This run uses the IHP SG13G2 PDK with a modified .lib file. The gates' delay, capacitance and power values were changed, so the results differ from those of the original IHP SG13G2. The other PDK files (.lef, .gds, wire RC) are unchanged.

===== src/rtl/cofre_supervisor_pkg.sv =====
// Shared definitions for the safe keypad supervisor: state codes, key codes, helpers.
package cofre_supervisor_pkg;

    localparam logic [1:0] ST_ENTRADA  = 2'b00;
    localparam logic [1:0] ST_ABERTO   = 2'b01;
    localparam logic [1:0] ST_BLOQUEIO = 2'b10;

    localparam logic [1:0] DIG_NADA = 2'b00;
    localparam logic [1:0] DIG_A    = 2'b01;
    localparam logic [1:0] DIG_B    = 2'b10;
    localparam logic [1:0] DIG_C    = 2'b11;

    // Digit 0 lives in the top two bits; out-of-range positions never match a real key.
    function automatic logic [1:0] senha_digito(input logic [9:0] senha, input logic [2:0] idx);
        case (idx)
            3'd0:    return senha[9:8];
            3'd1:    return senha[7:6];
            3'd2:    return senha[5:4];
            3'd3:    return senha[3:2];
            3'd4:    return senha[1:0];
            default: return DIG_NADA;
        endcase
    endfunction

    function automatic int max3(input int a, input int b, input int c);
        int m;
        m = (a > b) ? a : b;
        return (m > c) ? m : c;
    endfunction

endpackage


===== src/rtl/cofre_temporizador.sv =====
// Loadable down-counter shared by the open, lockout and inactivity timeouts.
module cofre_temporizador #(
    parameter int W = 4
) (
    input  logic         clk,
    input  logic         reset,
    input  logic         carga,
    input  logic [W-1:0] valor,
    input  logic         conta,
    output logic         zero
);

    logic [W-1:0] cnt_q;

    // Load wins over count; the counter parks at zero instead of wrapping.
    always_ff @(posedge clk or posedge reset) begin
        if (reset)
            cnt_q <= '0;
        else if (carga)
            cnt_q <= valor;
        else if (conta && (cnt_q != '0))
            cnt_q <= cnt_q - 1'b1;
    end

    assign zero = (cnt_q == '0);

endmodule


===== src/rtl/cofre_supervisor.sv =====
// Safe keypad supervisor: press detection, digit-by-digit password check,
// failure counting with timed lockout, auto-relock and abandon-on-idle.
module cofre_supervisor
    import cofre_supervisor_pkg::*;
#(
    parameter logic [9:0] SENHA      = 10'b11_10_01_10_11,
    parameter int         MAX_FALHAS = 3,
    parameter int         T_ABERTO   = 1000,
    parameter int         T_BLOQUEIO = 5000,
    parameter int         T_INATIVO  = 2000
) (
    input  logic       clk,
    input  logic       reset,
    input  logic [1:0] digito,
    input  logic       fechar,
    output logic       aberto,
    output logic       bloqueado,
    output logic [2:0] progresso,
    output logic [1:0] falhas,
    output logic       erro
);

    localparam int T_MAX = max3(T_ABERTO, T_BLOQUEIO, T_INATIVO);
    localparam int TW    = (T_MAX > 1) ? $clog2(T_MAX) : 1;
    localparam logic [2:0] FALHAS_MAX = 3'(MAX_FALHAS);

    logic [1:0] state_q, state_d;
    logic [2:0] idx_q, idx_d;
    logic [1:0] falhas_q, falhas_d;
    logic       erro_q, erro_d;
    logic [1:0] d_prev_q;

    logic          ev;
    logic          carga, conta, zero;
    logic [TW-1:0] valor;

    // A press is a nonzero code following a sampled 00; held or rolled keys do not retrigger.
    assign ev = (digito != DIG_NADA) && (d_prev_q == DIG_NADA);

    always_comb begin
        state_d  = state_q;
        idx_d    = idx_q;
        falhas_d = falhas_q;
        erro_d   = 1'b0;
        carga    = 1'b0;
        conta    = 1'b0;
        valor    = '0;
        case (state_q)
            ST_ENTRADA: begin
                if (ev) begin
                    if (digito == senha_digito(SENHA, idx_q)) begin
                        if (idx_q == 3'd4) begin
                            state_d  = ST_ABERTO;
                            idx_d    = 3'd0;
                            falhas_d = 2'd0;
                            carga    = 1'b1;
                            valor    = TW'(T_ABERTO - 1);
                        end else begin
                            idx_d = idx_q + 3'd1;
                            carga = 1'b1;
                            valor = TW'(T_INATIVO - 1);
                        end
                    end else begin
                        erro_d = 1'b1;
                        idx_d  = 3'd0;
                        if ({1'b0, falhas_q} < FALHAS_MAX)
                            falhas_d = falhas_q + 2'd1;
                        if ({1'b0, falhas_q} + 3'd1 == FALHAS_MAX) begin
                            state_d = ST_BLOQUEIO;
                            carga   = 1'b1;
                            valor   = TW'(T_BLOQUEIO - 1);
                        end
                    end
                end else if (idx_q != 3'd0) begin
                    // Partial entry: abandon silently once the idle window runs out.
                    if (zero)
                        idx_d = 3'd0;
                    else
                        conta = 1'b1;
                end
            end
            ST_ABERTO: begin
                if (fechar || zero) begin
                    state_d = ST_ENTRADA;
                    idx_d   = 3'd0;
                end else begin
                    conta = 1'b1;
                end
            end
            ST_BLOQUEIO: begin
                if (zero) begin
                    state_d  = ST_ENTRADA;
                    idx_d    = 3'd0;
                    falhas_d = 2'd0;
                end else begin
                    conta = 1'b1;
                end
            end
            default: begin
                state_d = ST_ENTRADA;
                idx_d   = 3'd0;
            end
        endcase
    end

    always_ff @(posedge clk or posedge reset) begin
        if (reset) begin
            state_q  <= ST_ENTRADA;
            idx_q    <= 3'd0;
            falhas_q <= 2'd0;
            erro_q   <= 1'b0;
            d_prev_q <= DIG_NADA;
        end else begin
            state_q  <= state_d;
            idx_q    <= idx_d;
            falhas_q <= falhas_d;
            erro_q   <= erro_d;
            d_prev_q <= digito;
        end
    end

    cofre_temporizador #(.W(TW)) u_temporizador (
        .clk   (clk),
        .reset (reset),
        .carga (carga),
        .valor (valor),
        .conta (conta),
        .zero  (zero)
    );

    assign aberto    = (state_q == ST_ABERTO);
    assign bloqueado = (state_q == ST_BLOQUEIO);
    assign progresso = idx_q;
    assign falhas    = falhas_q;
    assign erro      = erro_q;

endmodule


===== config.mk =====
export PLATFORM = ihp-sg13g2
export DESIGN_NAME = cofre_supervisor
export DESIGN_NICKNAME = d
export VERILOG_FILES = /design/src/rtl/cofre_supervisor_pkg.sv /design/src/rtl/cofre_temporizador.sv /design/src/rtl/cofre_supervisor.sv
export SDC_FILE = /design/constraint.sdc
export NUM_CORES = 1
export LEC_CHECK = 0
export ABC_AREA = 1
export BUFFER_PORTS_ARGS = -buffer_cell sg13g2_buf_2
export CAP_MARGIN = 20
export CORE_ASPECT_RATIO = 0.8
export CORE_UTILIZATION = 25
export CTS_CLUSTER_DIAMETER = 120
export DETAILED_ROUTE_END_ITERATION = 16
export GPL_TIMING_DRIVEN = 0
export LIB_FILES = /design/modified/sg13g2_stdcell_typ_1p20V_25C.lib
export SLEW_MARGIN = 5
export SYNTH_ARGS = -nofsm -noshare
export SYNTH_HDL_FRONTEND = slang
export SYNTH_SLANG_ARGS = --single-unit

===== constraint.sdc =====
create_clock -name clk -period 1.3 [get_ports clk]
set_input_delay 0.13 -clock clk [delete_from_list [all_inputs] [get_ports clk]]
set_output_delay 0.13 -clock clk [all_outputs]
set_load 0.01 [all_outputs]

===== ihp-sg13g2_excerpts/config.mk =====
# From ihp-sg13g2/config.mk (excerpt)
# A value set with ?= is a default, which the design's own settings replace.
export DONT_USE_CELLS += \
sg13g2_lgcp_1 \
sg13g2_sighold \
sg13g2_slgcp_1 \
sg13g2_dfrbp_2
export MIN_ROUTING_LAYER    ?= Metal2
export MAX_ROUTING_LAYER    ?= Metal5

===== ihp-sg13g2_excerpts/tech.lef =====
# From ihp-sg13g2/lef/sg13g2_tech.lef (excerpt)
LAYER Metal2
  TYPE ROUTING ;
  DIRECTION VERTICAL ;
  PITCH 0.48 ;
  WIDTH 0.20 ;
END Metal2
LAYER Metal3
  TYPE ROUTING ;
  DIRECTION HORIZONTAL ;
  PITCH 0.42 ;
  WIDTH 0.20 ;
END Metal3
LAYER Metal4
  TYPE ROUTING ;
  DIRECTION VERTICAL ;
  PITCH 0.48 ;
  WIDTH 0.20 ;
END Metal4
LAYER Metal5
  TYPE ROUTING ;
  DIRECTION HORIZONTAL ;
  PITCH 0.42 ;
  WIDTH 0.20 ;
END Metal5
# From ihp-sg13g2/lef/sg13g2_stdcell.lef (excerpt)
SITE CoreSite
  CLASS CORE ;
  SIZE 0.48 BY 3.78 ;
END CoreSite

===== ihp-sg13g2_excerpts/setRC.tcl =====
# From ihp-sg13g2/setRC.tcl (excerpt)
# kohm/um and pF/um, for estimates until the routed wires are extracted.
set_layer_rc -layer Metal2 -resistance 2.53519E-03 -capacitance 1.69121E-04
set_layer_rc -layer Metal3 -resistance 1.54329E-03 -capacitance 1.82832E-04
set_layer_rc -layer Metal4 -resistance 6.31424E-04 -capacitance 1.66454E-04
set_layer_rc -layer Metal5 -resistance 6.84051E-04 -capacitance 8.57431E-05
set_wire_rc -signal -resistance 2.07259E-03 -capacitance 1.73072E-04
set_wire_rc -clock -resistance 2.48603E-03 -capacitance 1.44812E-04

===== ihp-sg13g2_excerpts/modified/cells.lib =====
/* Modified .lib (not the original IHP SG13G2 values) */
/* Excerpt of the modified library that the flow read. It holds, for a selection of cell families,
   the type with the most instances after synthesis of run 1. Some cells of the worst setup path
   after synthesis of run 1 are included. Some of that path's arcs have their delay table, with only
   the index points near the path's slews and loads. Where several tables fit an arc's edges, the
   slowest sets its delay; tables that set no delay on this path are left out. The other tables are
   samples, cut to their first index points. Other cells, attributes and tables are omitted. */
/* /design/modified/sg13g2_stdcell_typ_1p20V_25C.lib (modified) */
library (sg13g2_stdcell_typ_1p20V_25C) {
  delay_model : table_lookup;
  capacitive_load_unit (1,pf);
  leakage_power_unit : "1pW";
  time_unit : "1ns";
  voltage_unit : "1V";
  input_threshold_pct_fall : 50;
  input_threshold_pct_rise : 50;
  nom_voltage : 1.2;
  output_threshold_pct_fall : 50;
  output_threshold_pct_rise : 50;
  slew_lower_threshold_pct_fall : 20;
  slew_lower_threshold_pct_rise : 20;
  slew_upper_threshold_pct_fall : 80;
  slew_upper_threshold_pct_rise : 80;
  power_lut_template (POWER_7x7ds1) {
    variable_1 : input_transition_time;
    variable_2 : total_output_net_capacitance;
  }
  lu_table_template (TIMING_DELAY_7x7ds1) {
    variable_1 : input_net_transition;
    variable_2 : total_output_net_capacitance;
  }
  power_lut_template (passive_POWER_7x1ds1) {
    variable_1 : input_transition_time;
  }
  cell (sg13g2_a21oi_1) {
    area : 9.072;
    cell_leakage_power : 80.1339;
    pin (Y) {
      direction : "output";
      function : "!((A1*A2)+B1)";
      internal_power () {
        related_pin : "B1";
        rise_power (POWER_7x7ds1) {
          index_1 ("0.0186, 0.0966");
          index_2 ("0.001, 0.0234");
          values ( \
            "0.00326307, 0.00391413", \
            "0.00317658, 0.00355201" \
          );
        }
      }
    }
    pin (A1) {
      direction : "input";
      capacitance : 0.00334545;
    }
    pin (A2) {
      direction : "input";
      capacitance : 0.00338493;
    }
    pin (B1) {
      direction : "input";
      capacitance : 0.0031949;
    }
  }
  cell (sg13g2_a21oi_2) {
    area : 14.5152;
    pin (Y) {
      direction : "output";
      function : "!((A1*A2)+B1)";
      timing () {
        related_pin : "B1";
        timing_sense : negative_unate;
        timing_type : combinational;
        when : "(A1 * !A2)";
        cell_fall (TIMING_DELAY_7x7ds1) {
          index_1 ("0.0186, 0.0966");
          index_2 ("0.0468, 0.078");
          values ( \
            "0.0509978, 0.0748781", \
            "0.0827917, 0.108756" \
          );
        }
      }
    }
    pin (A1) {
      direction : "input";
      capacitance : 0.00645247;
    }
    pin (A2) {
      direction : "input";
      capacitance : 0.00674911;
    }
    pin (B1) {
      direction : "input";
      capacitance : 0.00626052;
    }
  }
  cell (sg13g2_and2_1) {
    area : 9.072;
    cell_leakage_power : 93.5748;
    pin (X) {
      direction : "output";
      function : "(A*B)";
      timing () {
        related_pin : "A";
        timing_sense : positive_unate;
        timing_type : combinational;
        cell_rise (TIMING_DELAY_7x7ds1) {
          index_1 ("0.0186, 0.0966");
          index_2 ("0.001, 0.0234, 0.039");
          values ( \
            "0.0430934, 0.0878033, 0.11621", \
            "0.0640167, 0.109359, 0.137717" \
          );
        }
      }
    }
    pin (A) {
      direction : "input";
      capacitance : 0.00325448;
    }
    pin (B) {
      direction : "input";
      capacitance : 0.00324623;
    }
  }
  cell (sg13g2_buf_8) {
    area : 23.5872;
    cell_leakage_power : 284.003;
    pin (X) {
      direction : "output";
      function : "A";
      timing () {
        related_pin : "A";
        timing_sense : positive_unate;
        timing_type : combinational;
        cell_fall (TIMING_DELAY_7x7ds1) {
          index_1 ("0.0186, 0.0966, 0.174, 0.3294");
          index_2 ("0.001, 0.1872, 0.312");
          values ( \
            "0.047911, 0.0977238, 0.12487", \
            "0.0761505, 0.126883, 0.154074", \
            "0.0949521, 0.147329, 0.174532", \
            "0.122112, 0.178204, 0.205452" \
          );
        }
      }
    }
    pin (A) {
      direction : "input";
      capacitance : 0.0102789;
    }
  }
  cell (sg13g2_dfrbpq_1) {
    area : 48.9888;
    cell_leakage_power : 260.363;
    pin (Q) {
      direction : "output";
      function : "IQ";
      timing () {
        related_pin : "CLK";
        timing_sense : non_unate;
        timing_type : rising_edge;
        cell_fall (TIMING_DELAY_7x7ds1) {
          index_1 ("0.0186, 0.0966");
          index_2 ("0.001, 0.0234, 0.039, 0.0648");
          values ( \
            "0.092571, 0.125471, 0.146239, 0.180515", \
            "0.115136, 0.148112, 0.168962, 0.203221" \
          );
        }
      }
    }
    pin (CLK) {
      direction : "input";
      capacitance : 0.00279738;
      internal_power () {
        rise_power (passive_POWER_7x1ds1) {
          index_1 ("0.0186, 0.0966");
          values ( \
            "0.0143608, 0.0138587" \
          );
        }
      }
    }
    pin (D) {
      direction : "input";
      capacitance : 0.00143382;
    }
    pin (RESET_B) {
      direction : "input";
      capacitance : 0.00513753;
    }
    ff (IQ,IQN) {
      clear : "RESET_B'";
      clocked_on : "CLK";
      next_state : "D";
    }
  }
  cell (sg13g2_inv_1) {
    area : 5.4432;
    cell_leakage_power : 44.1022;
    pin (Y) {
      direction : "output";
      function : "!(A)";
      timing () {
        related_pin : "A";
        timing_sense : negative_unate;
        timing_type : combinational;
        cell_rise (TIMING_DELAY_7x7ds1) {
          index_1 ("0.0186, 0.0966, 0.174");
          index_2 ("0.001, 0.0234, 0.039");
          values ( \
            "0.0187139, 0.0772562, 0.116605", \
            "0.0362484, 0.115915, 0.156831", \
            "0.045008, 0.146537, 0.192226" \
          );
        }
      }
    }
    pin (A) {
      direction : "input";
      capacitance : 0.00361299;
    }
  }
  cell (sg13g2_nand2_1) {
    area : 7.2576;
    cell_leakage_power : 47.9349;
    pin (Y) {
      direction : "output";
      function : "!(A*B)";
    }
    pin (A) {
      direction : "input";
      capacitance : 0.00375171;
    }
    pin (B) {
      direction : "input";
      capacitance : 0.00387156;
    }
  }
  cell (sg13g2_nand2_2) {
    area : 10.8864;
    pin (Y) {
      direction : "output";
      function : "!(A*B)";
      timing () {
        related_pin : "A";
        timing_sense : negative_unate;
        timing_type : combinational;
        cell_fall (TIMING_DELAY_7x7ds1) {
          index_1 ("0.0966, 0.174, 0.3294");
          index_2 ("0.001, 0.0468");
          values ( \
            "0.0510974, 0.178379", \
            "0.0634824, 0.216135", \
            "0.0801523, 0.275538" \
          );
        }
      }
    }
    pin (A) {
      direction : "input";
      capacitance : 0.00726911;
    }
    pin (B) {
      direction : "input";
      capacitance : 0.00742707;
    }
  }
  cell (sg13g2_nor2_1) {
    area : 7.2576;
    cell_leakage_power : 60.5342;
    pin (Y) {
      direction : "output";
      function : "!(A+B)";
      internal_power () {
        related_pin : "B";
        rise_power (POWER_7x7ds1) {
          index_1 ("0.0186, 0.0966, 0.174");
          index_2 ("0.001, 0.0234, 0.039");
          values ( \
            "0.00214703, 0.00254861, 0.00255102", \
            "0.00206685, 0.00230515, 0.00233929", \
            "0.00221496, 0.00228389, 0.00230219" \
          );
        }
      }
    }
    pin (A) {
      direction : "input";
      capacitance : 0.00395288;
    }
    pin (B) {
      direction : "input";
      capacitance : 0.00379478;
    }
  }
  cell (sg13g2_nor2_2) {
    area : 10.8864;
    pin (Y) {
      direction : "output";
      function : "!(A+B)";
      timing () {
        related_pin : "B";
        timing_sense : negative_unate;
        timing_type : combinational;
        cell_rise (TIMING_DELAY_7x7ds1) {
          index_1 ("0.0186, 0.0966");
          index_2 ("0.001, 0.0234");
          values ( \
            "0.0208108, 0.0665425", \
            "0.0345619, 0.0892721" \
          );
        }
      }
    }
    pin (A) {
      direction : "input";
      capacitance : 0.00754432;
    }
    pin (B) {
      direction : "input";
      capacitance : 0.00728562;
    }
  }
  cell (sg13g2_o21ai_1) {
    area : 9.072;
    cell_leakage_power : 82.316;
    pin (Y) {
      direction : "output";
      function : "!((A1+A2)*B1)";
      timing () {
        related_pin : "A1";
        timing_sense : negative_unate;
        timing_type : combinational;
        cell_rise (TIMING_DELAY_7x7ds1) {
          index_1 ("0.0186, 0.0966");
          index_2 ("0.001, 0.0234");
          values ( \
            "0.0401049, 0.134176", \
            "0.057209, 0.153619" \
          );
        }
      }
    }
    pin (A1) {
      direction : "input";
      capacitance : 0.0032704;
    }
    pin (A2) {
      direction : "input";
      capacitance : 0.00324038;
    }
    pin (B1) {
      direction : "input";
      capacitance : 0.00311334;
    }
  }
  cell (sg13g2_or2_2) {
    area : 10.8864;
    cell_leakage_power : 119.364;
    pin (X) {
      direction : "output";
      function : "(A+B)";
      timing () {
        related_pin : "A";
        timing_sense : positive_unate;
        timing_type : combinational;
        cell_rise (TIMING_DELAY_7x7ds1) {
          index_1 ("0.0186, 0.0966, 0.174");
          index_2 ("0.001, 0.0468");
          values ( \
            "0.0758982, 0.157533", \
            "0.123259, 0.20577", \
            "0.155612, 0.240566" \
          );
        }
      }
    }
    pin (A) {
      direction : "input";
      capacitance : 0.00262802;
    }
    pin (B) {
      direction : "input";
      capacitance : 0.00244348;
    }
  }
  cell (sg13g2_xnor2_1) {
    area : 14.5152;
    cell_leakage_power : 149.971;
    pin (Y) {
      direction : "output";
      function : "!(A^B)";
      timing () {
        related_pin : "A";
        timing_sense : non_unate;
        timing_type : combinational;
        cell_rise (TIMING_DELAY_7x7ds1) {
          index_1 ("0.0186, 0.0966");
          index_2 ("0.001, 0.0234, 0.039");
          values ( \
            "0.0348135, 0.119306, 0.176862", \
            "0.0524402, 0.139893, 0.197683" \
          );
        }
      }
    }
    pin (A) {
      direction : "input";
      capacitance : 0.00764563;
    }
    pin (B) {
      direction : "input";
      capacitance : 0.0069201;
    }
  }
}

(results with the modified .lib)
# --- After elaboration in Yosys (flattened, before gate mapping) ---
# Cells that the tools add are included.
word_totals:
  ff_bits: 23
  latchBits: 0
  ram_bits: 0
  romBits: 0
  memories: 0
classes:
  addsub: 4
  mul: 0
  div_mod_pow: 0
  order_cmp: 1
  eq_ne: 15
  n_shift: 0
  n_mux: 41
  n_bitwise: 0
  n_reduce_logical: 17
op_table:
  columns: ["operator", "count"]
  rows:
  - ["two-way mux 13 bit", 6]
  - ["two-way mux 2 bit", 12]
  - ["two-way mux 3 bit", 6]
  - ["zero test 13 bit", 1]
  - ["nonzero test 13 bit", 1]
  - ["subtractor 13 x 1 -> 13 bit, second input constant", 1]
  - ["!= test 3 bit, second input constant", 4]
  - ["one-hot mux 2 bit (3 select lines)", 2]
  - ["two-way mux 1 bit", 11]
  - ["two-way mux 11 bit", 1]
  - ["AND reduction 5 bit", 2]
  - ["equality test 3 x 2 -> 1 bit, second input constant", 3]
  - ["one-hot mux 3 bit (3 select lines)", 1]
  - ["nonzero test 2 bit", 3]
  - ["zero test 2 bit", 2]
  - ["!= test 2 x 1 -> 1 bit, second input constant", 2]
  - ["one-hot mux 2 bit (2 select lines)", 1]
  - ["OR reduction 2 bit", 2]
  - ["adder 2 x 1 -> 3 bit, second input constant", 1]
  - ["adder 3 x 1 -> 3 bit, second input constant", 1]
  - ["equality test 3 x 1 -> 1 bit, second input constant", 1]
  - ["equality test 3 bit, second input constant", 1]
  - ["zero test 3 bit", 1]
  - ["one-hot mux 1 bit (3 select lines)", 1]
  - ["10 further kinds", 11]

# --- Depth between registers and ports, before layout ---
# Gate-level depths: netlist of run 1.
logic_depth:
  ltp_word: 10
  ltp_mapped: 12
  depth_no_buf: 12

# --- By module ---
# Synthesis of run 1 repeated with hierarchy kept, for this count alone.
unflattened:
  hier_cells: 210
  hier_area_um2: 2767.0
by_module_without_submodules:
  columns: ["mod", "instances", "cells_each", "area_each_um2"]
  rows:
  - ["cofre_temporizador", 1, 113, 1547.7]
  - ["cofre_supervisor", 1, 97, 1219.3]

# --- Worst setup path after synthesis of run 1 ---
# OpenSTA, ideal clock, no wires.
synth_timing:
  kind: "register -> register"
  startpoint: "register u_temporizador.cnt_q[0]"
  endpoint: "register u_temporizador.cnt_q[1]"
  setup_ns: 0.069
  arrival_time_ns: 1.038
  required_ns: 1.231
  path_slack_ns: 0.193
  path_stages_with_launch: 12
  synth_period_minus_slack_ns: 1.107
  path_cell_list: "dfrbpq_1 nor3_2 nand2_2 nor4_2 nand2_2 nor4_2 nand2b_2 nor2_2 a21oi_2 buf_8 nor3_2 nor2_1"
synth_between:
  elab_chain_len: 7
  word_cells_on_any_way: 13
  classes_between: "add/sub: 1; mux: 7; reduce/logical: 5"
synth_rtl:
  columns: ["item", "line", "rtl"]
  rows:
  - ["start, declared", "cofre_temporizador.sv:13", "logic [W-1:0] cnt_q;"]
  - ["start signal, assigned", "cofre_temporizador.sv:20", "cnt_q <= valor;"]
  - ["start signal, assigned", "cofre_temporizador.sv:22", "cnt_q <= cnt_q - 1'b1;"]
  - ["zero test 13 bit", "cofre_temporizador.sv:25", "assign zero = (cnt_q == '0);"]
  - ["two-way mux 1 bit", "cofre_supervisor.sv:76, cofre_supervisor.sv:91", null]
  - ["two-way mux 1 bit", "cofre_supervisor.sv:74", "end else if (idx_q != 3'd0) begin"]
  - ["two-way mux 1 bit", "cofre_supervisor.sv:50", "if (ev) begin"]
  - ["one-hot mux 1 bit (3 select lines)", "cofre_supervisor.sv:48", "case (state_q)"]
  - ["logical AND 1 bit", "cofre_temporizador.sv:21", "else if (conta && (cnt_q != '0))"]
  - ["nonzero test 2 bit (no line)", null, null]
# Several ways; a longest one is shown, not always the timed one. The select of a mux whose other input is x is not followed.
# A chain may end at the register's enable or synchronous reset.

# --- Worst setup path in the final report of run 1 ---
layout_timing:
  startpoint: "register u_temporizador.cnt_q[1]"
  endpoint: "register u_temporizador.cnt_q[6]"
# Same word-level chain as after synthesis.

# --- Use of the excerpt's cells after synthesis of run 1 ---
synth_cells_by_type:
  columns: ["cell_type", "count", "total_area_um2"]
  rows:
  - ["nor2_1", 38, 275.8]
  - ["inv_1", 25, 136.1]
  - ["dfrbpq_1", 23, 1126.7]
  - ["a21oi_1", 17, 154.2]
  - ["a21oi_2", 13, 188.7]
  - ["o21ai_1", 13, 117.9]
  - ["nand2_1", 11, 79.8]
  - ["xnor2_1", 3, 43.5]
  - ["and2_1", 3, 27.2]
  - ["buf_8", 2, 47.2]
  - ["nand2_2", 2, 21.8]
  - ["nor2_2", 1, 10.9]
  - ["or2_2", 1, 10.9]
  - ["other types (14)", 39, 560.6]
  - ["all cells", 191, 2801.4]

# --- Cell delays on the worst setup path before layout of run 1 ---
# OpenSTA, ideal clock, no wires.
synth_launch:
  kind: "register -> register"
  launch_clock_arrival_ns: 0.0000
synth_arcs:
  columns: ["cell_type", "arc", "edge_in_out", "in_slew_ns", "fanout", "output_load_pF", "cell_delay_ns"]
  rows:
  - ["dfrbpq_1", "CLK to Q", "rise to fall", 0.0000, 5, 0.0260, 0.1236]
  - ["nor3_2", "A to Y", "fall to rise", 0.0519, 3, 0.0173, 0.1029]
  - ["nand2_2", "A to Y", "rise to fall", 0.0967, 3, 0.0130, 0.0846]
  - ["nor4_2", "D to Y", "fall to rise", 0.0662, 4, 0.0176, 0.1191]
  - ["nand2_2", "A to Y", "rise to fall", 0.1399, 3, 0.0138, 0.0976]
  - ["nor4_2", "D to Y", "fall to rise", 0.0757, 2, 0.0104, 0.0918]
  - ["nand2b_2", "B to Y", "rise to fall", 0.1020, 4, 0.0172, 0.0976]
  - ["nor2_2", "B to Y", "fall to rise", 0.0791, 4, 0.0170, 0.0691]
  - ["a21oi_2", "B1 to Y", "rise to fall", 0.0634, 6, 0.0534, 0.0746]
  - ["buf_8", "A to X", "fall to fall", 0.1178, 10, 0.0748, 0.1016]
  - ["nor3_2", "B to Y", "fall to rise", 0.0349, 1, 0.0039, 0.0555]
  - ["nor2_1", "B to Y", "rise to fall", 0.0442, 1, 0.0014, 0.0202]
synth_path_end:
  arrival_time_ns: 1.0382
  required_ns: 1.2308
  path_slack_ns: 0.1926

(results with the modified .lib)
==> run_results.csv, run 1 <==
group,metric,value,unit
flow_run,drv_cap,0,
timing,clock_skew,0.00163,ns
drt,route.metal4.wl,109,µm
yosys,synth_seq_cells,23,
die,dieArea,0.0199,mm²
power,power.leakage,287,nW
setup_path,r2r_start,"u_temporizador.cnt_q[1]",
clocking,cts_tree,"done",
clocking,clk_latency,0.15,ns
setup_path,crit_start,"u_temporizador.cnt_q[1]",
setup_path,cp_max_fo,8,
drt,drt_first_pass_iters,4,
drt,wl_metal2,2.62,mm
yosys,seq_area_frac_synth,0.402,
drt,drc_errors,0,
timing,post-route-period-util,0.956,
timing,finalSetupViolCount,0,
die,n_tap_cell,0,
setup_path,critPathArrivalTime,1.32,ns
die,ioPinCount,13,
clocking,clockRootBuffer,"buf_4",
drt,wl_metal3,2.32,mm
timing,fmax,805,MHz
yosys,netlist_area,0.00280,mm²
finish,diodes,0,
timing,maxSlewHeadroom,0.924,
clocking,cts.clk_slew.worst_paths,0.03,ns
die,initial_core_util,0.262,
setup_path,path_class,"flip-flop to flip-flop",
yosys,synth_top_area_frac,0.402,
yosys,syn_nets,196,
setup_path,critPathMaxStageDelay,0.13,ns
yosys,avgSynthCellArea,14.7,µm²
setup_path,crit_required,1.38,ns
finish,syn2layout_area_growth,15.3,%
yosys,synth_top_cell_by_area,"dfrbpq_1",
yosys,synth_cells,191,
placement,post-dp-hpwl,3.71,mm
placement,dp_slack,-0.222,ns
setup_path,crit_path_end_kind,"flip-flop",
hold_path,min_path_type,"primary input to flip-flop",
status,status,"finished clean",
clocking,cts_max_level,2,
setup_path,critical_path.slowest_cell,"dfrbpq_2",
drt,finalWirelength,5.05,mm
clocking,cts_buffers,5,
die,die_h,130,µm
drt,avgRoutedWirePerCell,21.6,µm
finish,fin_area,0.00323,mm²
yosys,synth.distinct_cells,27,
grt,grt_pass1_vias,1386,
drt,vias,1381,
placement,gp_congestion,0.445,
placement,portBuffers,12,
drt,via_per_inst,5.90,
finish,num-fill-cells,737,
timing,timing.final.max_slew_violations,0,
yosys,yosys-top-cells-area,"dfrbpq_1, nor2_1, a21oi_2",
grt,grt_pass1_wl,8.04,mm
grt,antenna_found_initial,0,
grt,grtUsageTotal,0.0352,
placement,dpl_cell_area,0.00298,mm²
drt,ant_nets,0,
finish,drive_gt1_frac,0.291,
drt,dr.first_iter.drc_count,91,
finish,final_core_util,0.302,
yosys,synth-warning-count,1,
finish,nNetsFinal,240,
grt,grt_max_degree,9,
clocking,cts_sinks,23,
die,die_x,153,µm
timing,tightest_slew,0.190,ns
hold_path,min-delay-start,"digito[0]",
clocking,holdBufCountCts,0,
timing,drv_fanout,0,
die,rows,24,
grt,overflow,0,
power,power_per_cell_area,1210,mW/mm²
timing,tns,0,ns
setup_path,crit_chain,"nor3_2, nand2_2, nor4_2, buf_2, nand2_2, nor4_2, nand2b_2, nor2_2, a21oi_2, buf_8, buf_4, nor3_2, nor2_1",
clocking,cts_max_path_buffers,2,
finish,mostFrequentLayoutCells,"nor2_1, inv_1, dfrbpq_1, buf_1, a21oi_1",
finish,final_common_cell,"nor2_1",
timing,worst_slack,0.0574,ns
die,core,0.0107,mm²
timing,finalHoldViolCount,0,
timing,fin_crit,1.24,ns
setup_path,cp-start-kind,"flip-flop",
power,peakVddDrop,11.4,mV
==> critical path, delay by kind of cell, from the launching register on <==
family | cells | cell delay [ns]
compound gates | 1 | 0.08
buf+inv | 3 | 0.25
flops | 1 | 0.13
simple gates | 9 | 0.69
==> cells in the mapped netlist <==
library cell  number
nor4_1             1
nor3_2            11
xor2_1             2
inv_1             25
dfrbpq_1          23
and2_1             3
a21oi_1           17
nand3b_1           2
nor2_1            38
or2_2              1
nand2_1           11
nand3_1            3
inv_8              1
o21ai_1           13
a21o_1             3
nand2b_2           1
xnor2_1            3
nor4_2             3
nor2_2             1
buf_8              2
nor3_1             7
a21oi_2           13
nand2_2            2
buf_16             1
a22oi_1            1
buf_4              1
nand2b_1           2
==> report_power, final <==
part / internal [W] / switching (W)
registers: 0.00162 / 0.000178
clock network: 0.000236 / 0.000167
logic: 0.000863 / 0.000859
total: 0.00272 / 0.00120
==> state kept, by name (all words and copies together), names as in the netlist <==
signal                flops
d_prev_q                  2
erro                      1
falhas                    2
progresso                 3
state_q                   2
u_temporizador.cnt_q     13
==> routing by layer <==
| metal | vias up | global-route usage | part of all wire |
|---|---|---|---|
| Metal1 | 739 | - | - |
| Metal4 | 0 | 0 | 0.022 |
| Metal5 | - | 0 | 0 |
| Metal3 | 28 | 0.0611 | 0.46 |
| Metal2 | 614 | 0.0818 | 0.52 |
==> layout make-up <==
cell class                      instances  area [µm²]  area share
Inverter                               26         156      0.0483
Buffer                                  4         107      0.0331
Clock buffer                            6        81.6      0.0253
Sequential cell                        23        1130       0.350
Multi-Input combinational cell        138        1420       0.440
Timing Repair Buffer                   37         334       0.103
==> what timing repair did <==
| action | in CTS | in global routing |
|---|---|---|
| setup buffers | 6 | 10 |
| cloned | 0 | 0 |
| pin swaps | 4 | 6 |
| gates resized for setup | 8 | 8 |
| endpoints found under the setup margin | 10 | 8 |
==> worst paths after layout <==
kind | to | slack, ns | cells after the start
setup / recovery | u_temporizador.cnt_q[6] | 0.06 | 13
setup reg to reg | u_temporizador.cnt_q[6] | 0.06 | 13
max in group asynchronous | state_q[0] | 0.84 | 4
min in group asynchronous | u_temporizador.cnt_q[9] | 0.24 | 3
hold / removal | d_prev_q[0] | 0.06 | 1
hold reg to reg | u_temporizador.cnt_q[7] | 0.21 | 2
==> stage by stage <==
step | cells | power, W | hold WS, ns
3_3_place_gp | 203 | 0.00328 | 0.199
4_1_cts | 224 | 0.00380 | 0.0479
3_5_place_dp | 212 | 0.00334 | 0.206
6_report | 234 | 0.00392 | 0.0562
2_1_floorplan | 191 | 0.00301 | 0.149
5_1_grt | 234 | 0.00412 | 0.0428
==> cell families (layout without fill, tap and decap cells) <==
group / after synthesis / after routing / share of synthesized area
compound gates: 47 / 47 / 0.182
xor+xnor: 5 / 5 / 0.0259
buf+inv: 30 / 73 / 0.0933
simple gates: 86 / 86 / 0.297
flops: 23 / 23 / 0.402
Power figures use the tool's default switching activity.
==> run 2: changes to the inputs <==
ABC_AREA = default   (was 1)
ABC_CLOCK_PERIOD_IN_PS = 1300   (was default)
(results with the modified .lib)
==> run_results.csv, run 2 <==
group,metric,value,unit
status,status,"finished clean",
timing,drv_fanout,0,
timing,fmax,858,MHz
finish,multi_input_area,0.00124,mm²
power,internal_power,0.00239,W
finish,nNetsFinal,203,
clocking,cts_max_level,2,
setup_path,critPathArrivalTime,1.24,ns
drt,vias,1220,
yosys,synth_seq_cells,23,
placement,gp_congestion,0.459,
setup_path,reg2reg_depth,9,
power,power.leakage,262,nW
timing,rsz0062_at_grt,"no",
power,total_power,0.00316,W
setup_path,path_class,"flip-flop to flip-flop",
finish,fin_area,0.00278,mm²
die,die_h,124,µm
timing,fin_crit,1.17,ns
grt,overflow,0,
finish,num-fill-cells,658,
die,core,0.00964,mm²
flow_run,drv_cap,0,
grt,grt_pass1_vias,1342,
timing,post-route-period-util,0.897,
yosys,synth_top_cell_by_area,"dfrbpq_1",
die,die_x,147,µm
power,power_per_cell_area,1140,mW/mm²
placement,post-dp-hpwl,3.23,mm
power,p_sw_frac,0.244,
clocking,cts_tree,"done",
power,combPwrFrac,0.292,
timing,tightest_slew,0.306,ns
yosys,seq_area_frac_synth,0.453,
yosys,syn_nets,171,
yosys,synth_ff_type,"dfrbpq_1",
yosys,synth_comb_area_leader,"simple AND/OR/NAND/NOR gates",
yosys,synth.most_common_cell,"dfrbpq_1",
finish,mostFrequentLayoutCells,"dfrbpq_1, nand2_1, buf_2, o21ai_1, buf_1",
die,ioPinCount,13,
finish,regMostFlops,"u_temporizador.cnt_q",
yosys,netlist_area,0.00249,mm²
finish,regArea,0.00113,mm²
setup_path,cp-start-kind,"flip-flop",
setup_path,cp_max_fo,8,
finish,largest_register_ffs,13,
timing,maxSlewHeadroom,0.878,
power,clkPwrFrac,0.124,
clocking,cts_buffers,5,
clocking,cts.clk_slew.worst_paths,0.03,ns
drt,drt_first_pass_iters,4,
setup_path,crit_path_end_kind,"flip-flop",
finish,diodes,0,
hold_path,whs_path_depth,1,
timing,finalHoldViolCount,0,
drt,dr.first_iter.drc_count,113,
drt,ant_nets,0,
die,n_tap_cell,0,
grt,grtUsageTotal,0.0343,
timing,timing.final.max_slew_violations,0,
clocking,clockRootBuffer,"buf_4",
yosys,synth_cells,166,
yosys,synth-warning-count,1,
yosys,synth_top_area_frac,0.453,
timing,hold_ws,0.0752,ns
clocking,holdBufCountCts,0,
placement,dpl_cell_area,0.00268,mm²
finish,drive_gt1_frac,0.132,
power,p_sw,0.000772,W
power,peakVddDrop,8.62,mV
yosys,yosys.area_share.simple,0.294,
placement,portBuffers,12,
yosys,synthMuxAreaShare,0,
die,rows,23,
timing,clock_skew,0.00256,ns
drt,finalWirelength,4.20,mm
die,initial_core_util,0.258,
yosys,synth.distinct_cells,27,
drt,avgRoutedWirePerCell,21.3,µm
setup_path,crit_required,1.38,ns
grt,grt_max_degree,9,
clocking,cts_sinks,23,
yosys,yosys-top-cells-count,"dfrbpq_1, nand2_1, o21ai_1, nor2_1, nor2b_1",
finish,syn2layout_area_growth,11.5,%
placement,dp_slack,0.0316,ns
grt,antenna_found_initial,0,
die,dieArea,0.0182,mm²
timing,tns,0,ns
clocking,clk_latency,0.14,ns
finish,final_common_cell,"dfrbpq_1",
timing,finalSetupViolCount,0,
grt,grt_pass1_wl,7.44,mm
power,p_seq_frac,0.584,
yosys,avgSynthCellArea,15.0,µm²
timing,worst_slack,0.134,ns
drt,drc_errors,0,
clocking,cts_max_path_buffers,2,
yosys,synth_xor_xnor_area_share,0.0467,
drt,via_per_inst,6.19,
yosys,yosys-top-cells-area,"dfrbpq_1, o21ai_1, nand2_1",
hold_path,min_path_type,"primary input to flip-flop",
yosys,synth_compound_area_frac,0.157,
## run 2: kinds of logic after synthesis
kind of cell,Yosys count
AND/OR/NAND/NOR,82
AO/OA/AOI/OAI,38
flip-flops,23
buffers and inverters,15
XOR/XNOR,8
## run 2: cell type report
| type | instances | area share |
|---|---|---|
| multi-input combinational | 128 | 0.447 |
| sequential | 23 | 0.406 |
| timing repair buffer | 25 | 0.0739 |
| buffer | 8 | 0.0301 |
| clock buffer | 6 | 0.0294 |
| inverter | 7 | 0.0137 |
## run 2: power by group through the flow
stage	Sequential (W)	Clock [W]	Combinational, W
floorplan	0.00185	0	0.000654
global placement	0.00187	0	0.000837
detailed placement	0.00186	0	0.000899
CTS	0.00185	0.000404	0.000908
global route	0.00188	0.000436	0.00102
finish	0.00185	0.000393	0.000924
## run 2: metal layers
layer / global-route usage / wire [µm] / up-vias / share of wire
Metal2: 0.0842 / 2140 / 542 / 0.51
Metal3: 0.0564 / 1980 / 23 / 0.47
Metal1: - / - / 655 / -
Metal4: 0 / 78 / 0 / 0.019
Metal5: 0 / 0 / - / 0
## run 2: timing repair
item                                    in CTS  in global routing
gates resized for setup                      0                  1
endpoints found under the setup margin       0                  3
setup buffers                                0                  2
## run 2: stage by stage
step,instances,util
after global placement,178,0.270
after global routing,197,0.288
after CTS,195,0.286
final,197,0.288
after detailed placement,189,0.278
after floorplan,166,-
## run 2: path summary, 6_finish.rpt
kind                                    startpoint                       end  slack [ns]
setup / recovery                      progresso[0]  u_temporizador.cnt_q[11]        0.13
hold / removal                           digito[0]               d_prev_q[0]        0.08
setup reg to reg                      progresso[0]  u_temporizador.cnt_q[11]        0.13
hold reg to reg            u_temporizador.cnt_q[6]   u_temporizador.cnt_q[6]        0.17
max in group asynchronous                    reset   u_temporizador.cnt_q[4]        0.85
min in group asynchronous                    reset   u_temporizador.cnt_q[1]        0.23
## run 2: critical path, cell delays in order, from the launching register on
cell and delay, ns:
dfrbpq_1 0.12, buf_1 0.13, or3_1 0.16, o21ai_1 0.05, a221oi_1 0.17, buf_2 0.10, buf_2 0.10, nand4_1 0.14
xnor2_1 0.07, and2_1 0.06
==> run 3: changes to the inputs <==
REMOVE_ABC_BUFFERS = 1   (was default)
(results with the modified .lib)
==> run_results.csv, run 3 (synthesis results as in run 2) <==
group,metric,value,unit
status,status,"finished clean",
flow_run,drv_cap,0,
setup_path,r2r_start,"progresso[1]",
setup_path,crit_required,1.37,ns
placement,post-dp-hpwl,3.38,mm
die,n_tap_cell,0,
finish,final_common_cell,"dfrbpq_1",
timing,finalHoldViolCount,0,
setup_path,crit_start,"progresso[1]",
die,dieArea,0.0182,mm²
drt,wl_metal2,2.24,mm
clocking,cts_max_level,2,
drt,drc_errors,0,
grt,grt_pass1_vias,1211,
finish,largest_register_ffs,13,
die,die_x,147,µm
setup_path,regToRegSetupSlack,0.11,ns
drt,avgRoutedWirePerCell,22.8,µm
finish,num-fill-cells,658,
die,initial_core_util,0.258,
grt,overflow,0,
timing,hold_ws,0.0722,ns
finish,nNetsFinal,197,
clocking,cts.clk_slew.worst_paths,0.03,ns
setup_path,crit_chain,"buf_1, nor2b_1, a22oi_1, o21ai_1, buf_1, nand3_1, a21o_1, a22oi_1",
setup_path,cp-start-kind,"flip-flop",
timing,maxSlewHeadroom,0.861,
timing,post-route-period-util,0.915,
drt,route.metal4.wl,30,µm
drt,vias,1223,
grt,grt_pass1_wl,7.33,mm
clocking,cts_buffers,5,
clocking,cts_setup_buffers,0,
setup_path,critical_path.slowest_cell,"nand3_1",
grt,grtUsageTotal,0.0346,
setup_path,critPathArrivalTime,1.26,ns
grt,grt_max_degree,9,
power,power.leakage,265,nW
clocking,cts_max_path_buffers,2,
setup_path,crit_path_end_kind,"flip-flop",
hold_path,min-delay-start,"digito[0]",
finish,drive_gt1_frac,0.105,
power,power_per_cell_area,1150,mW/mm²
setup_path,reg2reg_depth,8,
clocking,clk_latency,0.15,ns
clocking,post_cts_resize_count,0,
die,core,0.00964,mm²
timing,tns,0,ns
timing,finalSetupViolCount,0,
die,die_h,124,µm
grt,antenna_found_initial,0,
setup_path,path_class,"flip-flop to flip-flop",
power,total_power,0.00310,W
drt,ant_nets,0,
drt,drt_first_pass_iters,3,
timing,drv_fanout,0,
finish,diodes,0,
placement,gp_congestion,0.455,
finish,mostFrequentLayoutCells,"dfrbpq_1, nand2_1, o21ai_1, buf_1",
placement,portBuffers,12,
finish,regMostFlops,"u_temporizador.cnt_q",
timing,fmax,841,MHz
timing,clock_skew,0.00337,ns
clocking,cts_tree,"done",
finish,fin_area,0.00271,mm²
timing,rsz0062_at_grt,"no",
die,rows,23,
setup_path,critical_path.endpoint,"u_temporizador.cnt_q[3]",
finish,syn2layout_area_growth,8.67,%
timing,tightest_slew,0.349,ns
drt,wl_metal3,2.09,mm
clocking,holdBufCountCts,0,
drt,finalWirelength,4.36,mm
power,peakVddDrop,8.28,mV
timing,fin_crit,1.19,ns
drt,dr.first_iter.drc_count,77,
hold_path,min_path_type,"primary input to flip-flop",
setup_path,critPathMaxStageDelay,0.27,ns
setup_path,rr_endpoint,"u_temporizador.cnt_q[3]",
drt,via_per_inst,6.40,
timing,timing.final.max_slew_violations,0,
clocking,cts_sinks,23,
setup_path,cp_max_fo,8,
die,ioPinCount,13,
clocking,clockRootBuffer,"buf_4",
placement,dpl_cell_area,0.00262,mm²
-- run 3: cell types whose count changed in the layout (fill, tap and decap cells not counted) --
cell and delta:
buf_4 -3, buf_2 -3
-- run 3: cell type report --
| cell class | count | area (µm²) | area share |
|---|---|---|---|
| clock buffers | 6 | 81.6 | 0.0302 |
| inverters | 7 | 38.1 | 0.0141 |
| multi-input cells | 128 | 1240 | 0.459 |
| flip-flops and latches | 23 | 1130 | 0.416 |
| repair buffers | 27 | 218 | 0.0805 |
-- run 3: how the worst min path moves through the flow --
stage | end | cells after the start
after floorplan | d_prev_q[0] | 0
after global placement | u_temporizador.cnt_q[6] | 2
after detailed placement | u_temporizador.cnt_q[6] | 2
after CTS | d_prev_q[0] | 1
after global routing | d_prev_q[0] | 1
final | d_prev_q[0] | 1
-- run 3: worst max-delay path: cells and delay by family (launching register included) --
kind                   cells  cell delay, ns
DFF                        1            0.13
AOI/OAI and AO/OA          4            0.32
and+or+nand+nor            2            0.36
buffers and inverters      2            0.31
-- run 3: metrics by stage --
stage | instances | worst slack (ns) | util
after floorplan | 158 | 0.139 | -
after global placement | 170 | -0.0862 | 0.261
after detailed placement | 185 | 0.152 | 0.272
after CTS | 191 | 0.125 | 0.281
after global routing | 191 | 0.0161 | 0.281
final | 191 | 0.111 | 0.281
-- run 3: power by group --
part	internal, W	switching [W]
registers	0.00169	0.000161
logic	0.000408	0.000449
clock network	0.000235	0.000155
total	0.00233	0.000766
-- run 3: metal layers --
layer   track usage  part of all wire
Metal2       0.0862              0.51
Metal3       0.0557              0.48
Metal4            0            0.0069
Metal5            0                 0
